<file path="src/rtl/lif_layer_tdm.sv">
// lif_layer_tdm: a layer of NEURONS leaky-integrate-and-fire neurons sharing
// one update datapath, one neuron per clock.  Binary weights are shifted in
// a byte at a time while idle; each accepted input vector is one timestep and
// yields a spike vector over a valid/ready handshake.
//
// Build option: define REFRACTORY_EN to add per-neuron refractory counters
// (REFRACT_STEPS timesteps of suppressed input and firing after a spike).
//
// state  | meaning
// S_IDLE | accepting weight bytes or a new input vector
// S_RUN  | updating neuron r_idx this cycle
// S_OUT  | spike vector held on out_spikes until out_ready
module lif_layer_tdm #(
    parameter int INPUTS        = 8,
    parameter int NEURONS       = 4,
    parameter int U_BITS        = 8,
    parameter int REFRACT_STEPS = 2
) (
    input  logic                clk,
    input  logic                rst_n,
    input  logic                cfg_we,
    input  logic [7:0]          cfg_data,
    input  logic [U_BITS-1:0]   cfg_threshold,
    input  logic [2:0]          cfg_shift,
    input  logic                in_valid,
    output logic                in_ready,
    input  logic [INPUTS-1:0]   in_x,
    output logic                out_valid,
    input  logic                out_ready,
    output logic [NEURONS-1:0]  out_spikes
);

    localparam int SW    = NEURONS * INPUTS;
    localparam int IW    = $clog2(NEURONS);
    localparam int VW    = U_BITS + 2;
    localparam int CW    = $clog2(INPUTS + 1);
    localparam int MAX_I = (1 << (U_BITS - 1)) - 1;
    localparam int MIN_I = -(1 << (U_BITS - 1));
    localparam logic signed [VW-1:0] V_MAX = VW'(MAX_I);
    localparam logic signed [VW-1:0] V_MIN = VW'(MIN_I);
    localparam logic [IW-1:0] IDX_LAST = IW'(NEURONS - 1);

    if ((SW % 8) != 0) begin : g_bad_store
        $error("lif_layer_tdm: NEURONS*INPUTS must be a multiple of 8");
    end
    if (NEURONS < 2) begin : g_bad_neurons
        $error("lif_layer_tdm: NEURONS must be at least 2");
    end
    if (CW >= VW) begin : g_bad_width
        $error("lif_layer_tdm: INPUTS too large for the membrane datapath");
    end
    if (REFRACT_STEPS < 0) begin : g_bad_refract
        $error("lif_layer_tdm: REFRACT_STEPS must not be negative");
    end

    typedef enum logic [1:0] {S_IDLE, S_RUN, S_OUT} state_t;

    state_t                    r_state;
    state_t                    w_state_nxt;
    logic                      w_in_ready;
    logic                      w_out_valid;
    logic                      w_accept;

    logic [SW-1:0]             r_store;
    logic [SW-1:0]             w_store_shifted;
    logic [INPUTS-1:0]         r_x;
    logic [U_BITS-1:0]         r_thr;
    logic [2:0]                r_shift;
    logic [IW-1:0]             r_idx;
    logic [NEURONS-1:0]        r_spikes;
    logic signed [U_BITS-1:0]  r_mem [NEURONS];

    logic [INPUTS-1:0]         w_weight;
    logic [CW-1:0]             w_sum;
    logic signed [U_BITS-1:0]  w_u;
    logic signed [VW-1:0]      w_u_ext;
    logic signed [VW-1:0]      w_leak;
    logic signed [VW-1:0]      w_sum_eff;
    logic signed [VW-1:0]      w_v_raw;
    logic signed [VW-1:0]      w_v_sat;
    logic signed [VW-1:0]      w_thr_ext;
    logic [U_BITS-1:0]         w_u_nxt;
    logic                      w_spike;
    logic                      w_refr;

    assign in_ready   = w_in_ready;
    assign out_valid  = w_out_valid;
    assign out_spikes = r_spikes;
    assign w_accept   = in_valid && w_in_ready;

    // New weight byte enters at the bottom; the oldest byte falls off the top.
    if (SW == 8) begin : g_store_byte
        assign w_store_shifted = cfg_data;
    end else begin : g_store_wide
        assign w_store_shifted = {r_store[SW-9:0], cfg_data};
    end

    // State register.
    always_ff @(posedge clk) begin
        if (!rst_n) r_state <= S_IDLE;
        else        r_state <= w_state_nxt;
    end

    // Next-state logic: one RUN cycle per neuron, then hold in OUT until consumed.
    always_comb begin
        w_state_nxt = r_state;
        case (r_state)
            S_IDLE:  if (w_accept) w_state_nxt = S_RUN;
            S_RUN:   if (r_idx == IDX_LAST) w_state_nxt = S_OUT;
            S_OUT:   if (out_ready) w_state_nxt = S_IDLE;
            default: w_state_nxt = S_IDLE;
        endcase
    end

    // FSM outputs: a weight write takes priority over a simultaneous input.
    always_comb begin
        w_in_ready  = (r_state == S_IDLE) && !cfg_we;
        w_out_valid = (r_state == S_OUT);
    end

    // Weight store and per-timestep operand latches.
    always_ff @(posedge clk) begin
        if (!rst_n) begin
            r_store <= '0;
            r_x     <= '0;
            r_thr   <= '0;
            r_shift <= '0;
        end else begin
            if (r_state == S_IDLE && cfg_we) r_store <= w_store_shifted;
            if (w_accept) begin
                r_x     <= in_x;
                r_thr   <= cfg_threshold;
                r_shift <= cfg_shift;
            end
        end
    end

    assign w_weight = r_store[int'(r_idx)*INPUTS +: INPUTS];
    assign w_u      = r_mem[r_idx];

    // Synaptic input of the current neuron: count of active inputs with a set weight.
    always_comb begin
        w_sum = '0;
        for (int i = 0; i < INPUTS; i++) begin
            w_sum = w_sum + CW'(w_weight[i] & r_x[i]);
        end
    end

    // Leak, integrate, saturate, fire; membrane resets by subtracting the threshold.
    always_comb begin
        w_u_ext   = {{2{w_u[U_BITS-1]}}, w_u};
        w_leak    = (r_shift == 3'd0) ? '0 : (w_u_ext >>> r_shift);
        w_sum_eff = w_refr ? '0 : signed'({{(VW-CW){1'b0}}, w_sum});
        w_v_raw   = w_u_ext - w_leak + w_sum_eff;
        if (w_v_raw > V_MAX)      w_v_sat = V_MAX;
        else if (w_v_raw < V_MIN) w_v_sat = V_MIN;
        else                      w_v_sat = w_v_raw;
        w_thr_ext = signed'({2'b00, r_thr});
        w_spike   = (w_v_sat >= w_thr_ext) && !w_refr;
        w_u_nxt   = w_spike ? (w_v_sat[U_BITS-1:0] - r_thr) : w_v_sat[U_BITS-1:0];
    end

    // Neuron index, membrane write-back and spike bit capture.
    always_ff @(posedge clk) begin
        if (!rst_n) begin
            for (int n = 0; n < NEURONS; n++) r_mem[n] <= '0;
            r_idx    <= '0;
            r_spikes <= '0;
        end else if (w_accept) begin
            r_idx <= '0;
        end else if (r_state == S_RUN) begin
            r_mem[r_idx]    <= signed'(w_u_nxt);
            r_spikes[r_idx] <= w_spike;
            if (r_idx != IDX_LAST) r_idx <= r_idx + IW'(1);
        end
    end

`ifdef REFRACTORY_EN
    localparam int RW = $clog2(REFRACT_STEPS + 1);

    if (REFRACT_STEPS < 1) begin : g_bad_refract_en
        $error("lif_layer_tdm: REFRACT_STEPS must be at least 1 with refractory enabled");
    end

    logic [RW-1:0] r_refr [NEURONS];

    assign w_refr = (r_refr[r_idx] != '0);

    // Refractory counters: reload on a spike, count down one per timestep otherwise.
    always_ff @(posedge clk) begin
        if (!rst_n) begin
            for (int n = 0; n < NEURONS; n++) r_refr[n] <= '0;
        end else if (r_state == S_RUN) begin
            if (w_spike)     r_refr[r_idx] <= RW'(REFRACT_STEPS);
            else if (w_refr) r_refr[r_idx] <= r_refr[r_idx] - RW'(1);
        end
    end
`else
    assign w_refr = 1'b0;
`endif

endmodule

</file>
<file path="config.mk">
export PLATFORM = ihp-sg13g2
export DESIGN_NAME = lif_layer_tdm
export DESIGN_NICKNAME = d
export VERILOG_FILES = /design/src/rtl/lif_layer_tdm.sv
export SDC_FILE = /design/constraint.sdc
export NUM_CORES = 1
export LEC_CHECK = 0
export BUFFER_PORTS_ARGS = -buffer_cell sg13g2_buf_2
export CORE_MARGIN = 18
export CORE_UTILIZATION = 58
export CTS_BUF_LIST = sg13g2_buf_4
export DETAILED_ROUTE_END_ITERATION = 16
export PLACE_DENSITY_LB_ADDON = 0.1
export SYNTH_ARGS = -nofsm -noshare
export SYNTH_HDL_FRONTEND = slang
export SYNTH_SLANG_ARGS = --single-unit
</file>
<file path="constraint.sdc">
create_clock -name clk -period 3.48 [get_ports clk]
set_input_delay 0.174 -clock clk [delete_from_list [all_inputs] [get_ports clk]]
set_output_delay 0.174 -clock clk [all_outputs]
set_load 0.01 [all_outputs]
</file>
# --- After elaboration in Yosys (flattened, before gate mapping) ---
# Memory sizes are Yosys's and may differ from the RTL's. A register that Yosys moved wholly into a read port is not among the register bits.
# Index checks and enable logic that the tools add are counted.
word_totals:
  register_bits: 59
  mem_bits_rw: 32
  input_bits: 32
  out_inout_bits: 6
  word_cells: 76
  mem_count: 1
memory_table:
  columns: ["memory", "depth", "width", "rd", "rd_ports_with_merged_regs", "wr", "line", "rtl"]
  rows:
  - ["r_mem", 4, 8, 1, 1, 4, "71", "logic signed [U_BITS-1:0] r_mem [NEURONS];"]
op_classes:
  add_sub_neg: 11
  magnitude_cmp: 5
  eq_ne: 7
  shift: 2
  muxes: 21
  bitwise: 10
  n_reduce_logical: 12
op_table:
  columns: ["op", "count"]
  rows:
  - ["indexed part select 32 x 6 -> 8 bit", 1]
  - ["two-way mux 10 bit", 3]
  - ["adder 4 x 1 -> 4 bit", 4]
  - ["two-way mux 8 bit", 2]
  - ["two-way mux 2 bit", 6]
  - ["adder 10 x 5 -> 10 bit", 1]
  - [">= comparator 10 x 9 -> 1 bit", 1]
  - ["> comparator 10 x 8 -> 1 bit, second input constant", 1]
  - ["less-than comparator 10 x 8 -> 1 bit, second input constant", 1]
  - [">>> shifter 10 x 3 -> 10 bit", 1]
  - ["subtractor 8 x 10 -> 10 bit", 1]
  - ["AND 1 bit", 8]
  - ["OR reduction 8 bit", 1]
  - ["subtractor 8 bit", 1]
  - ["two-way mux 1 bit", 7]
  - ["!= test 2 bit, second input constant", 3]
  - ["one-hot mux 2 bit (3 select lines)", 1]
  - ["adder 3 x 1 -> 4 bit", 1]
  - ["bitwise mux 4 bit", 1]
  - ["== test 2 bit, second input constant", 2]
  - ["logical AND 1 bit", 4]
  - ["AND reduction 2 bit", 2]
  - ["adder 2 x 1 -> 3 bit", 1]
  - ["logical NOT 3 bit", 1]
  - ["12 further kinds", 13]

# --- Depth between registers and ports, before layout ---
# Gate-level depths: netlist of the first run.
logic_depth:
  word_depth: 16
  depth_mapped: 31

# --- Worst setup path after synthesis of the first run ---
# No wires, ideal clock.
synth_timing:
  path_type: "register to register"
  start: "reg r_idx[0]"
  end: "mem r_mem[0][5]"
  t_arrival_ps: 3735
  required_time_ps: 3352
  slack_ps: -383
  stages_incl_launch_ff: 27
  path_cell_list: "dfrbpq_1 buf_16 mux2_1 a22oi_1 buf_8 xor2_1 xnor2_1 xnor2_1 nand3_1 nand3_1 a221oi_1 or3_2 buf_8 or4_1 buf_4 a21o_1 buf_8 mux2_1 and3_2 a221oi_1 nor3_2 nand4_1 and4_1 buf_2 mux2_1 a221oi_1 o21ai_1"
synth_rtl:
  columns: ["element", "line", "rtl"]
  rows:
  - ["start, declared", "69", "logic [IW-1:0] r_idx;"]
  - ["start signal, assigned", "174", "if (r_idx != IDX_LAST) r_idx <= r_idx + IW'(1);"]
  - ["end, declared", "71", null]

==> results by group, run 1 <==
Synth
  • Synthesized area: 0.0139 mm2
  • Post-synth cell types: 40
  • Syn Area/Cell: 14.2 um2
  • Area share of the largest cell type after synthesis: 32.7%
  • Yosys warnings: 1
  • Sequential fraction of the synthesis area: 32.7%
  • Number of synthesized register bits: 93
  • Synth area leaders: dfrbpq_1, mux2_1, nand2_1, o21ai_1, nand3_1
  • Mapped Cells: 982
  • Post-synth top area cell: dfrbpq_1
  • Most used flip-flop cell after synthesis: dfrbpq_1

Detailed routing
  • Drt first pass iters: 5
  • Metal3 Wirelength: 13400 um
  • DR WL/cell: 22.9 um
  • Via count: 8324
  • Initial DRC count: 745
  • Metal4 WL post-DR: 1830 um
  • Drt drc: 0
  • Wl on Metal2: 16400 um
  • WL final: 31700 um
  • Via density: 6.02
  • ANT nets after route: 0

GRT
  • First-pass GRT wire length: 50800 um
  • Vias in the first global route: 8127
  • Initial antenna violation count: 0
  • Total global routing overflow: 0
  • Largest net degree at the start of global routing: 17
  • Total Routing Usage GR: 11.8%

Critical path
  • R2r endpoint: r_mem[3][4]
  • Worst Setup SP: r_idx[0]
  • Crit path max fanout: 7
  • Cell family with most CP delay: simple AND/OR/NAND/NOR gates
  • Worst Setup EP: r_mem[3][4]
  • Reg2Reg Setup Slack: -0.48 ns
  • Reg2Reg Launch Point: r_idx[0]
  • Crit path kind: reg2reg
  • Worst path bufs/invs: 8
  • Reg2Reg Depth: 28
  • Crit path largest cell delay: 0.26 ns
  • CP Data Arrival Time: 4.14 ns
  • Capturing element type of the critical path: flip-flop
  • Slowest CP cell: mux4_1
  • CP Depth: 28
  • Crit start category: flip-flop
  • Worst path required time: 3.65 ns

Clock tree
  • H-tree depth: 4
  • CTS tree: done
  • Clock Latency Late Sink: 0.31 ns
  • Clock tree buffer depth: 2
  • Clock-pin slew on the worst setup and hold paths: 0.05 ns
  • CTS root buf: buf_4
  • Clock sinks: 93
  • TritonCTS buffer count: 17

Die
  • Die width: 191 um
  • Well-tap cell count: 0
  • Initial core utilization: 59.6%
  • Die Footprint: 0.0365 mm2
  • Top-Level Pins: 38
  • Core area: 0.0234 mm2
  • # rows: 40
  • Die Span Y: 191 um

STA
  • RSZ-0062 raised after global routing: true
  • Max-fanout violation count: 1
  • Setup slack after layout: -0.483 ns
  • Max Fclk: 252 MHz
  • Final Skew: 0.0154 ns
  • Worst relative slew slack: 81.7%
  • Final Hold Viols: 0
  • Final Cycle Share: 114%
  • Post-route setup TNS: -13.80 ns
  • Setup-failing EPs final: 32
  • Final Slew Violations: 0
  • Worst slew pin tran: 0.459 ns
  • Minimum clock period: 3.96 ns

Layout
  • Most frequent cells in the layout: buf_1, nand2_1, tiehi
  • Area of the multi-input gates: 0.00853 mm2
  • Register area: 0.00456 mm2
  • Area Overhead vs Synth: 24.9%
  • Most common cell after layout, fill and taps aside: buf_1
  • Filler cell count: 1121
  • Share of post-route cells with drive strength above 1: 11.6%
  • ANT cells: 0
  • Final #Nets: 1401

Run status
  • Status: complete, but fails checks
  • Failing checks: fanout limit, setup timing

Power
  • Pwr Total: 6.73 mW
  • Power per cell area: 387 mW/mm2
  • Pleak: 467 nW
  • Max VDD drop: 16.4 mV

Min path
  • Worst Hold Class: in2reg

Placed design
  • Post-DP HPWL: 25000 um
  • Port Buf Inserts: 37
  • GP Congestion: 0.491

Flow run
  • Max cap viols: 0
[power breakdown]
| part | total (mW) | internal, mW | switching [mW] |
|---|---|---|---|
| logic | 4.72 | 2.07 | 2.65 |
| registers | 1.56 | 1.53 | 0.0282 |
| clock network | 0.448 | 0.192 | 0.256 |
| total | 6.73 | 3.79 | 2.93 |
[synth_stat cells (2+ instances only)]
| library cell | instances |
|---|---|
| a21o_1 | 15 |
| a21oi_1 | 67 |
| a21oi_2 | 4 |
| a221oi_1 | 35 |
| a22oi_1 | 12 |
| and2_1 | 63 |
| and3_1 | 16 |
| and4_1 | 10 |
| buf_1 | 67 |
| buf_2 | 10 |
| buf_4 | 4 |
| buf_8 | 7 |
| dfrbpq_1 | 93 |
| inv_1 | 21 |
| mux2_1 | 52 |
| mux4_1 | 14 |
| nand2_1 | 108 |
| nand2b_1 | 17 |
| nand3_1 | 75 |
| nand4_1 | 21 |
| nor2_1 | 63 |
| nor2_2 | 2 |
| nor2b_1 | 22 |
| nor3_1 | 24 |
| nor4_1 | 12 |
| o21ai_1 | 78 |
| or2_1 | 8 |
| or3_1 | 6 |
| or4_1 | 12 |
| xnor2_1 | 32 |
| xor2_1 | 3 |
[cell type report]
class / instances / share of cell area, %
clock buffers: 17 / 1.42
clock inverters: 15 / 0.469
inverters: 21 / 0.657
multi-input cells: 778 / 49.0
flip-flops and latches: 93 / 26.2
tie cells: 93 / 3.88
repair buffers: 365 / 18.3
[metal layers]
metal,share of wire (%),vias to the layer above,global-route usage [%]
Metal4,5.8,12,0.515
Metal3,42,313,18.0
Metal2,52,3716,30.1
Metal5,0.16,-,0
Metal1,-,4283,-
[state kept, by name, summed over array words and instances (netlist names), named ones only]
register / cells
out_spikes: 4
r_thr: 8
r_x: 8
r_state: 2
r_shift: 3
r_store: 32
r_mem: 32
r_idx: 2
[worst min path at each step]
| stage | from | slack (ns) | to | cells after the start |
|---|---|---|---|---|
| final | in_x[6] | 0.04 | r_x[6] | 3 |
| after global routing | in_x[6] | 0.004 | r_x[6] | 3 |
| after CTS | in_x[1] | 0.02 | r_x[1] | 3 |
| after detailed placement | r_mem[2][7] | 0.28 | r_mem[2][7] | 2 |
| after global placement | out_spikes[3] | 0.27 | out_spikes[3] | 2 |
| after floorplan | r_mem[1][5] | 0.26 | r_mem[1][5] | 2 |
[timing repair]
action                                  CTS  global route
hold buffers                              0             1
endpoints found under the setup margin   32            32
setup buffers                            43            16
gates resized for setup                  24            15
hold endpoints to repair                  0             1
pin swaps                                50            47
[logic make-up after synthesis]
group	synth area share, %
compound gates	15.8
xor+xnor	3.65
other cells	0.0521
mux	10.6
buf+inv	6.89
simple gates	30.3
flops	32.7
[through the flow]
| step | utilization [%] | setup slack [ns] | std cells | hold WS, ns | area, um2 |
|---|---|---|---|---|---|
| 6_report | 74.4 | -0.483 | 1382 | 0.0427 | 17400 |
| 2_1_floorplan | - | -0.296 | 1074 | 0.262 | 14600 |
| 5_1_grt | 74.4 | -0.776 | 1382 | 0.00449 | 17400 |
| 3_3_place_gp | 70.1 | -0.379 | 1291 | 0.273 | 16400 |
| 4_1_cts | 73.5 | -0.371 | 1366 | 0.0205 | 17200 |
| 3_5_place_dp | 70.1 | -0.493 | 1291 | 0.277 | 16400 |
[worst register-to-register path, delay by kind of cell (launching register included)]
kind | cells | stage delay (ns)
DFF | 1 | 0.24
buffers and inverters | 8 | 0.80
AOI/OAI and AO/OA | 5 | 0.70
muxes | 2 | 0.40
xor gates and xnor gates | 4 | 0.59
and+or+nand+nor | 9 | 1.09
(Power assumes the default switching activity.)
==> inputs of run 2 (changes only) <==
--- a/config.mk
+++ b/config.mk
@@ -5,9 +5,10 @@
 export SDC_FILE = /design/constraint.sdc
 export NUM_CORES = 1
 export LEC_CHECK = 0
+export ABC_AREA = 1
 export BUFFER_PORTS_ARGS = -buffer_cell sg13g2_buf_2
 export CORE_MARGIN = 18
-export CORE_UTILIZATION = 58
+export CORE_UTILIZATION = 56
 export CTS_BUF_LIST = sg13g2_buf_4
 export DETAILED_ROUTE_END_ITERATION = 16
 export PLACE_DENSITY_LB_ADDON = 0.1
==> results by group, run 2 <==
STA
  • Minimum clock period: 4.45 ns (was 3.96 ns)
  • Setup-failing EPs final: 32 (unchanged)
  • Post-route setup TNS: -30.02 ns (was -13.80 ns)
  • Final Slew Violations: 0 (unchanged)
  • Final Cycle Share: 128% (was 114%)
  • Setup slack after layout: -0.973 ns (was -0.483 ns)
  • Worst relative slew slack: 81.0% (was 81.7%)
  • Max Fclk: 225 MHz (was 252 MHz)
  • Final Skew: 0.00865 ns (was 0.0154 ns)
  • RSZ-0062 raised after global routing: true (unchanged)
  • Final Hold Viols: 0 (unchanged)
  • Max-fanout violation count: 1 (unchanged)
  • Worst slew pin tran: 0.477 ns (was 0.459 ns)

Synth
  • Synthesized area: 0.0104 mm2 (was 0.0139 mm2)
  • Mapped Cells: 783 (was 982)
  • Post-synth cell types: 31 (was 40)
  • Top-count cell post-synth: inv_1 (was nand2_1)
  • Syn Area/Cell: 13.3 um2 (was 14.2 um2)
  • Most used flip-flop cell after synthesis: dfrbpq_1 (unchanged)
  • Area share of the largest cell type after synthesis: 43.7% (was 32.7%)
  • Post-synth top cells: inv_1, o21ai_1, nand2_1 (was nand2_1, dfrbpq_1, o21ai_1)
  • Number of synthesized register bits: 93 (unchanged)
  • Post-synth top area cell: dfrbpq_1 (unchanged)
  • Yosys warnings: 1 (unchanged)
  • Synth area leaders: dfrbpq_1, o21ai_1, a21oi_1, nand2_1, nand3_1 (was dfrbpq_1, mux2_1, nand2_1, o21ai_1, nand3_1)
  • Sequential fraction of the synthesis area: 43.7% (was 32.7%)

Run status
  • Status: complete, but fails checks (unchanged)
  • Failing checks: fanout limit, setup timing (unchanged)

GRT
  • Initial antenna violation count: 0 (unchanged)
  • Vias in the first global route: 5945 (was 8127)
  • Total global routing overflow: 0 (unchanged)
  • First-pass GRT wire length: 36500 um (was 50800 um)
  • Largest net degree at the start of global routing: 17 (unchanged)
  • Total Routing Usage GR: 10.5% (was 11.8%)

Detailed routing
  • Metal4 WL post-DR: 2090 um (was 1830 um)
  • Via count: 6403 (was 8324)
  • ANT nets after route: 0 (unchanged)
  • Metal3 Wirelength: 8700 um (was 13400 um)
  • Initial DRC count: 397 (was 745)
  • Via density: 5.62 (was 6.02)
  • Drt first pass iters: 5 (unchanged)
  • Drt drc: 0 (unchanged)
  • DR WL/cell: 20.6 um (was 22.9 um)
  • WL final: 23500 um (was 31700 um)
  • Wl on Metal2: 12600 um (was 16400 um)

Clock tree
  • Clock-pin slew on the worst setup and hold paths: 0.05 ns (about the same)
  • CTS tree: done (unchanged)
  • Clock sinks: 93 (unchanged)
  • Clock Latency Late Sink: 0.29 ns (was 0.31 ns)
  • TritonCTS buffer count: 17 (unchanged)
  • H-tree depth: 4 (unchanged)
  • Clock tree buffer depth: 2 (unchanged)
  • CTS Hold Bufs: 0 (unchanged)
  • CTS root buf: buf_4 (unchanged)

Layout
  • Area Overhead vs Synth: 28.3% (was 24.9%)
  • Non-filler cells in the finished layout: 1140 (was 1382)
  • Most frequent cells in the layout: buf_1, inv_1, o21ai_1 (was buf_1, nand2_1, tiehi)
  • Final #Nets: 1171 (was 1401)
  • Most common cell after layout, fill and taps aside: buf_1 (unchanged)
  • ANT cells: 0 (unchanged)
  • Top flop regs: r_mem: 32 flops, r_store: 32 flops (unchanged)
  • Filler cell count: 870 (was 1121)
  • Share of post-route cells with drive strength above 1: 13.9% (was 11.6%)

Die
  • Die width: 172 um (was 191 um)
  • # rows: 35 (was 40)
  • Core area: 0.0180 mm2 (was 0.0234 mm2)
  • Top-Level Pins: 38 (unchanged)
  • Initial core utilization: 58.0% (was 59.6%)
  • Die Span Y: 172 um (was 191 um)
  • Well-tap cell count: 0 (unchanged)
  • Die Footprint: 0.0297 mm2 (was 0.0365 mm2)

Power
  • Pwr Total: 3.96 mW (was 6.73 mW)
  • Pleak: 355 nW (was 467 nW)
  • Power per cell area: 296 mW/mm2 (was 387 mW/mm2)
  • Max VDD drop: 9.06 mV (was 16.4 mV)

Min path
  • Worst Hold Class: in2reg (unchanged)

Placed design
  • Placed Cells: 1061 (was 1291)
  • Worst slack at placement: -0.805 ns (was -0.493 ns)
  • Post-DP HPWL: 17500 um (was 25000 um)
  • Port Buf Inserts: 37 (unchanged)
  • GP Congestion: 0.543 (was 0.491)

Critical path
  • Worst path required time: 3.63 ns (was 3.65 ns)
  • Cell family with most CP delay: simple AND/OR/NAND/NOR gates (unchanged)
  • CP Data Arrival Time: 4.60 ns (was 4.14 ns)
  • Crit path max fanout: 8 (was 7)
  • Most frequent cell on the critical path: nand2_2
  • Crit path kind: reg2reg (unchanged)
  • Slowest CP cell: dfrbpq_2 (was mux4_1)
  • Crit start category: flip-flop (unchanged)
  • Worst path bufs/invs: 5 (was 8)
  • Capturing element type of the critical path: flip-flop (unchanged)
  • Crit path largest cell delay: 0.23 ns (was 0.26 ns)

Flow run
  • Max cap viols: 0 (unchanged)
## run 2: cell types whose count changed after synthesis, moves of 35 or more
cell,change
nand2_2,+38
buf_1,-41
a221oi_1,-35
and2_1,-61
mux2_1,-52
inv_1,+100
## run 2: repair_timing
item,in CTS,in global routing
pin swaps,12,47
setup buffers,33,30
endpoints found under the setup margin,32,36
resized for setup,10,26
## run 2: cell type report
class	instances	area, um2	share of cell area (%)
multi-input cells	534	5000	37.4
clock buffers	17	247	1.85
tie cells	93	675	5.05
repair buffers	274	2160	16.1
clock inverters	3	16.3	0.122
inverters	126	717	5.36
flip-flops and latches	93	4560	34.1
## run 2: through the flow
| step | cell area [um2] | hold slack, ns | util, % |
|---|---|---|---|
| final | 13400 | 0.0846 | 74.4 |
| after global routing | 13400 | 0.0524 | 74.4 |
| after CTS | 13100 | 0.0699 | 72.9 |
| after detailed placement | 12600 | 0.281 | 69.9 |
| after global placement | 12600 | 0.276 | 69.9 |
| after floorplan | 11100 | 0.266 | - |
## run 2: tightest hold or removal path: stages
cell	delay [ns]
buf_2	0.06
o21ai_1	0.08
a21oi_1	0.03
## run 2: metal layers
| metal | up-vias | GRT usage, % | part of all wire, % |
|---|---|---|---|
| Metal1 | 3237 | - | - |
| Metal2 | 2862 | 28.6 | 54 |
| Metal3 | 296 | 14.2 | 37 |
| Metal4 | 8 | 1.04 | 8.9 |
| Metal5 | - | 0 | 0.25 |
## run 2: where the power goes
part	switching, mW	internal [mW]
logic	1.14	0.814
clock network	0.244	0.181
registers	0.0304	1.54
## run 2: final timing paths
kind | from | to | slack (ns) | cells past startpoint
worst max register to register | r_idx[0] | r_mem[2][1] | -0.97 | 47
worst min register to register | r_store[31] | r_store[31] | 0.29 | 2
worst max-delay path | r_idx[0] | r_mem[2][1] | -0.97 | 47
worst min-delay path | in_x[7] | r_x[7] | 0.08 | 3
## run 2: logic make-up after synthesis
group	after synthesis	synth area share, %
other	1	0.0697
XOR/XNOR	26	3.62
flip-flops	93	43.7
AO/OA/AOI/OAI	215	19.1
AND/OR/NAND/NOR	293	24.3
buffers and inverters	155	9.16
==> inputs of run 3 (changes only) <==
--- a/config.mk
+++ b/config.mk
@@ -8,8 +8,7 @@
 export ABC_AREA = 1
 export BUFFER_PORTS_ARGS = -buffer_cell sg13g2_buf_2
 export CORE_MARGIN = 18
-export CORE_UTILIZATION = 56
-export CTS_BUF_LIST = sg13g2_buf_4
+export CORE_UTILIZATION = 55
 export DETAILED_ROUTE_END_ITERATION = 16
 export PLACE_DENSITY_LB_ADDON = 0.1
 export SYNTH_ARGS = -nofsm -noshare
==> results by group, run 3 (same netlist as run 2, synthesis figures left out) <==
Run status
  • Status: complete, but fails checks (unchanged)
  • Failing checks: fanout limit, setup timing (unchanged)

Power
  • Clock share of power: 14.7% (was 10.8%)
  • P_int: 2.78 mW (was 2.54 mW)
  • Switching share of power: 34.7% (was 35.8%)
  • Combinational Power Share: 48.3% (was 49.5%)
  • Sequential power share: 37.0% (was 39.8%)
  • Pleak: 392 nW (was 355 nW)
  • Sw Pwr: 1.48 mW (was 1.42 mW)
  • Power per cell area: 311 mW/mm2 (was 296 mW/mm2)
  • Max VDD drop: 10.8 mV (was 9.06 mV)

Clock tree
  • Clock tree buffer depth: 2 (unchanged)
  • CTS Hold Bufs: 0 (unchanged)
  • TritonCTS buffer count: 17 (unchanged)
  • Clock sinks: 93 (unchanged)
  • Clock-pin slew on the worst setup and hold paths: 0.04 ns (was 0.05 ns)
  • CTS root buf: buf_4 (unchanged)
  • H-tree depth: 4 (unchanged)
  • CTS tree: done (unchanged)
  • Clock Latency Late Sink: 0.34 ns (was 0.29 ns)

Min path
  • Worst Hold Class: in2reg (unchanged)
  • Hold Crit Depth: 3 (unchanged)

Detailed routing
  • Via count: 6340 (was 6403)
  • ANT nets after route: 0 (unchanged)
  • Initial DRC count: 412 (was 397)
  • Wl on Metal2: 13300 um (was 12600 um)
  • Drt first pass iters: 5 (unchanged)
  • Metal4 WL post-DR: 1810 um (was 2090 um)
  • Metal3 Wirelength: 8740 um (was 8700 um)
  • Via density: 5.49 (was 5.62)
  • WL final: 23900 um (was 23500 um)
  • Drt drc: 0 (unchanged)
  • DR WL/cell: 20.7 um (was 20.6 um)

Placed design
  • Post-DP HPWL: 16900 um (was 17500 um)
  • Worst slack at placement: -0.591 ns (was -0.805 ns)
  • GP Congestion: 0.498 (was 0.543)
  • Port Buf Inserts: 37 (unchanged)

Die
  • # rows: 36 (was 35)
  • Die width: 174 um (was 172 um)
  • Top-Level Pins: 38 (unchanged)
  • Core area: 0.0187 mm2 (was 0.0180 mm2)
  • Well-tap cell count: 0 (unchanged)
  • Die Span Y: 174 um (was 172 um)
  • Die Footprint: 0.0302 mm2 (was 0.0297 mm2)
  • Initial core utilization: 55.8% (was 58.0%)

STA
  • Final Hold Viols: 0 (unchanged)
  • Worst relative slew slack: 80.6% (was 81.0%)
  • Final Cycle Share: 124% (was 128%)
  • Final Slew Violations: 0 (unchanged)
  • Setup slack after layout: -0.824 ns (was -0.973 ns)
  • Final Skew: 0.00535 ns (was 0.00865 ns)
  • Worst slew pin tran: 0.487 ns (was 0.477 ns)
  • Setup-failing EPs final: 32 (unchanged)
  • RSZ-0062 raised after global routing: true (unchanged)
  • Max-fanout violation count: 1 (unchanged)
  • Minimum clock period: 4.30 ns (was 4.45 ns)
  • Max Fclk: 232 MHz (was 225 MHz)

Critical path
  • Crit path kind: reg2reg (unchanged)
  • Crit path max fanout: 8 (unchanged)
  • Most frequent cell on the critical path: nand2_2 (unchanged)
  • Reg2Reg Depth: 49 (was 47)
  • Crit start category: flip-flop (unchanged)
  • Crit path largest cell delay: 0.25 ns (was 0.23 ns)
  • Worst path required time: 3.69 ns (was 3.63 ns)
  • Slowest CP cell: dfrbpq_2 (unchanged)
  • CP Data Arrival Time: 4.51 ns (was 4.60 ns)
  • Capturing element type of the critical path: flip-flop (unchanged)

GRT
  • Vias in the first global route: 6151 (was 5945)
  • Total global routing overflow: 0 (unchanged)
  • First-pass GRT wire length: 38400 um (was 36500 um)
  • Initial antenna violation count: 0 (unchanged)
  • Total Routing Usage GR: 10.9% (was 10.5%)
  • Largest net degree at the start of global routing: 17 (unchanged)

Layout
  • Area Overhead vs Synth: 31.5% (was 28.3%)
  • Final #Nets: 1186 (was 1171)
  • Top flop regs: r_mem: 32 flops, r_store: 32 flops (unchanged)
  • Area of the multi-input gates: 0.00503 mm2 (was 0.00500 mm2)
  • Share of post-route cells with drive strength above 1: 14.8% (was 13.9%)
  • Register area: 0.00456 mm2 (unchanged)
  • ANT cells: 0 (unchanged)
  • Filler cell count: 864 (was 870)
  • Final core utilization: 73.4% (was 74.4%)
  • Most common cell after layout, fill and taps aside: buf_1 (unchanged)
  • Most frequent cells in the layout: buf_1, inv_1, o21ai_1 (unchanged)

Flow run
  • Max cap viols: 0 (unchanged)
-- run 3: layout make-up --
class | instances | share of cell area, %
clock buffers | 17 | 2.86
clock inverters | 3 | 0.119
inverters | 126 | 5.26
multi-input cells | 534 | 36.7
flip-flops and latches | 93 | 33.3
tie cells | 93 | 4.93
repair buffers | 289 | 16.9
-- run 3: routing by layer --
layer	up-vias	track usage (%)	part of all wire [%]
Metal5	-	0	0.0084
Metal4	2	0.881	7.6
Metal3	279	14.3	37
Metal2	2785	30.3	56
Metal1	3274	-	-
-- run 3: worst max-delay path, delay by kind of cell (launching register included) --
kind                   cells  cell delay [ns]
buffers and inverters      5             0.44
AOI/OAI and AO/OA          4             0.39
DFF                        1             0.25
and+or+nand+nor           40             3.11
-- run 3: power by group through the flow --
stage / Combinational (mW) / Sequential [mW] / Clock, mW
final: 2.06 / 1.58 / 0.629
after global routing: 2.23 / 1.58 / 0.686
after CTS: 1.88 / 1.58 / 0.644
after detailed placement: 1.61 / 1.59 / 0
after global placement: 1.55 / 1.59 / 0
after floorplan: 1.03 / 1.58 / 0
-- run 3: stage by stage --
stage	instance area, um2	total power [mW]	TNS (ns)	cells	hold slack (ns)
floorplan	11100	2.61	-8.20	875	0.266
global placement	12500	3.14	-9.23	1052	0.275
detailed placement	12500	3.20	-17.63	1052	0.280
CTS	13600	4.10	-14.49	1150	0.0187
global route	13700	4.50	-36.67	1155	0.00688
finish	13700	4.27	-25.09	1155	0.0367
-- run 3: worst paths after layout --
path / from / end / slack (ns)
worst max-delay path: r_idx[1] / r_mem[3][1] / -0.82
worst min-delay path: rst_n / out_spikes[3] / 0.04
worst max register to register: r_idx[1] / r_mem[3][1] / -0.82
worst min register to register: r_x[2] / r_x[2] / 0.29
-- run 3: what timing repair did --
| item | in CTS | in global routing |
|---|---|---|
| setup buffers | 80 | 10 |
| setup endpoints to repair | 32 | 36 |
| pin swaps | 20 | 33 |
| resized for setup | 31 | 21 |
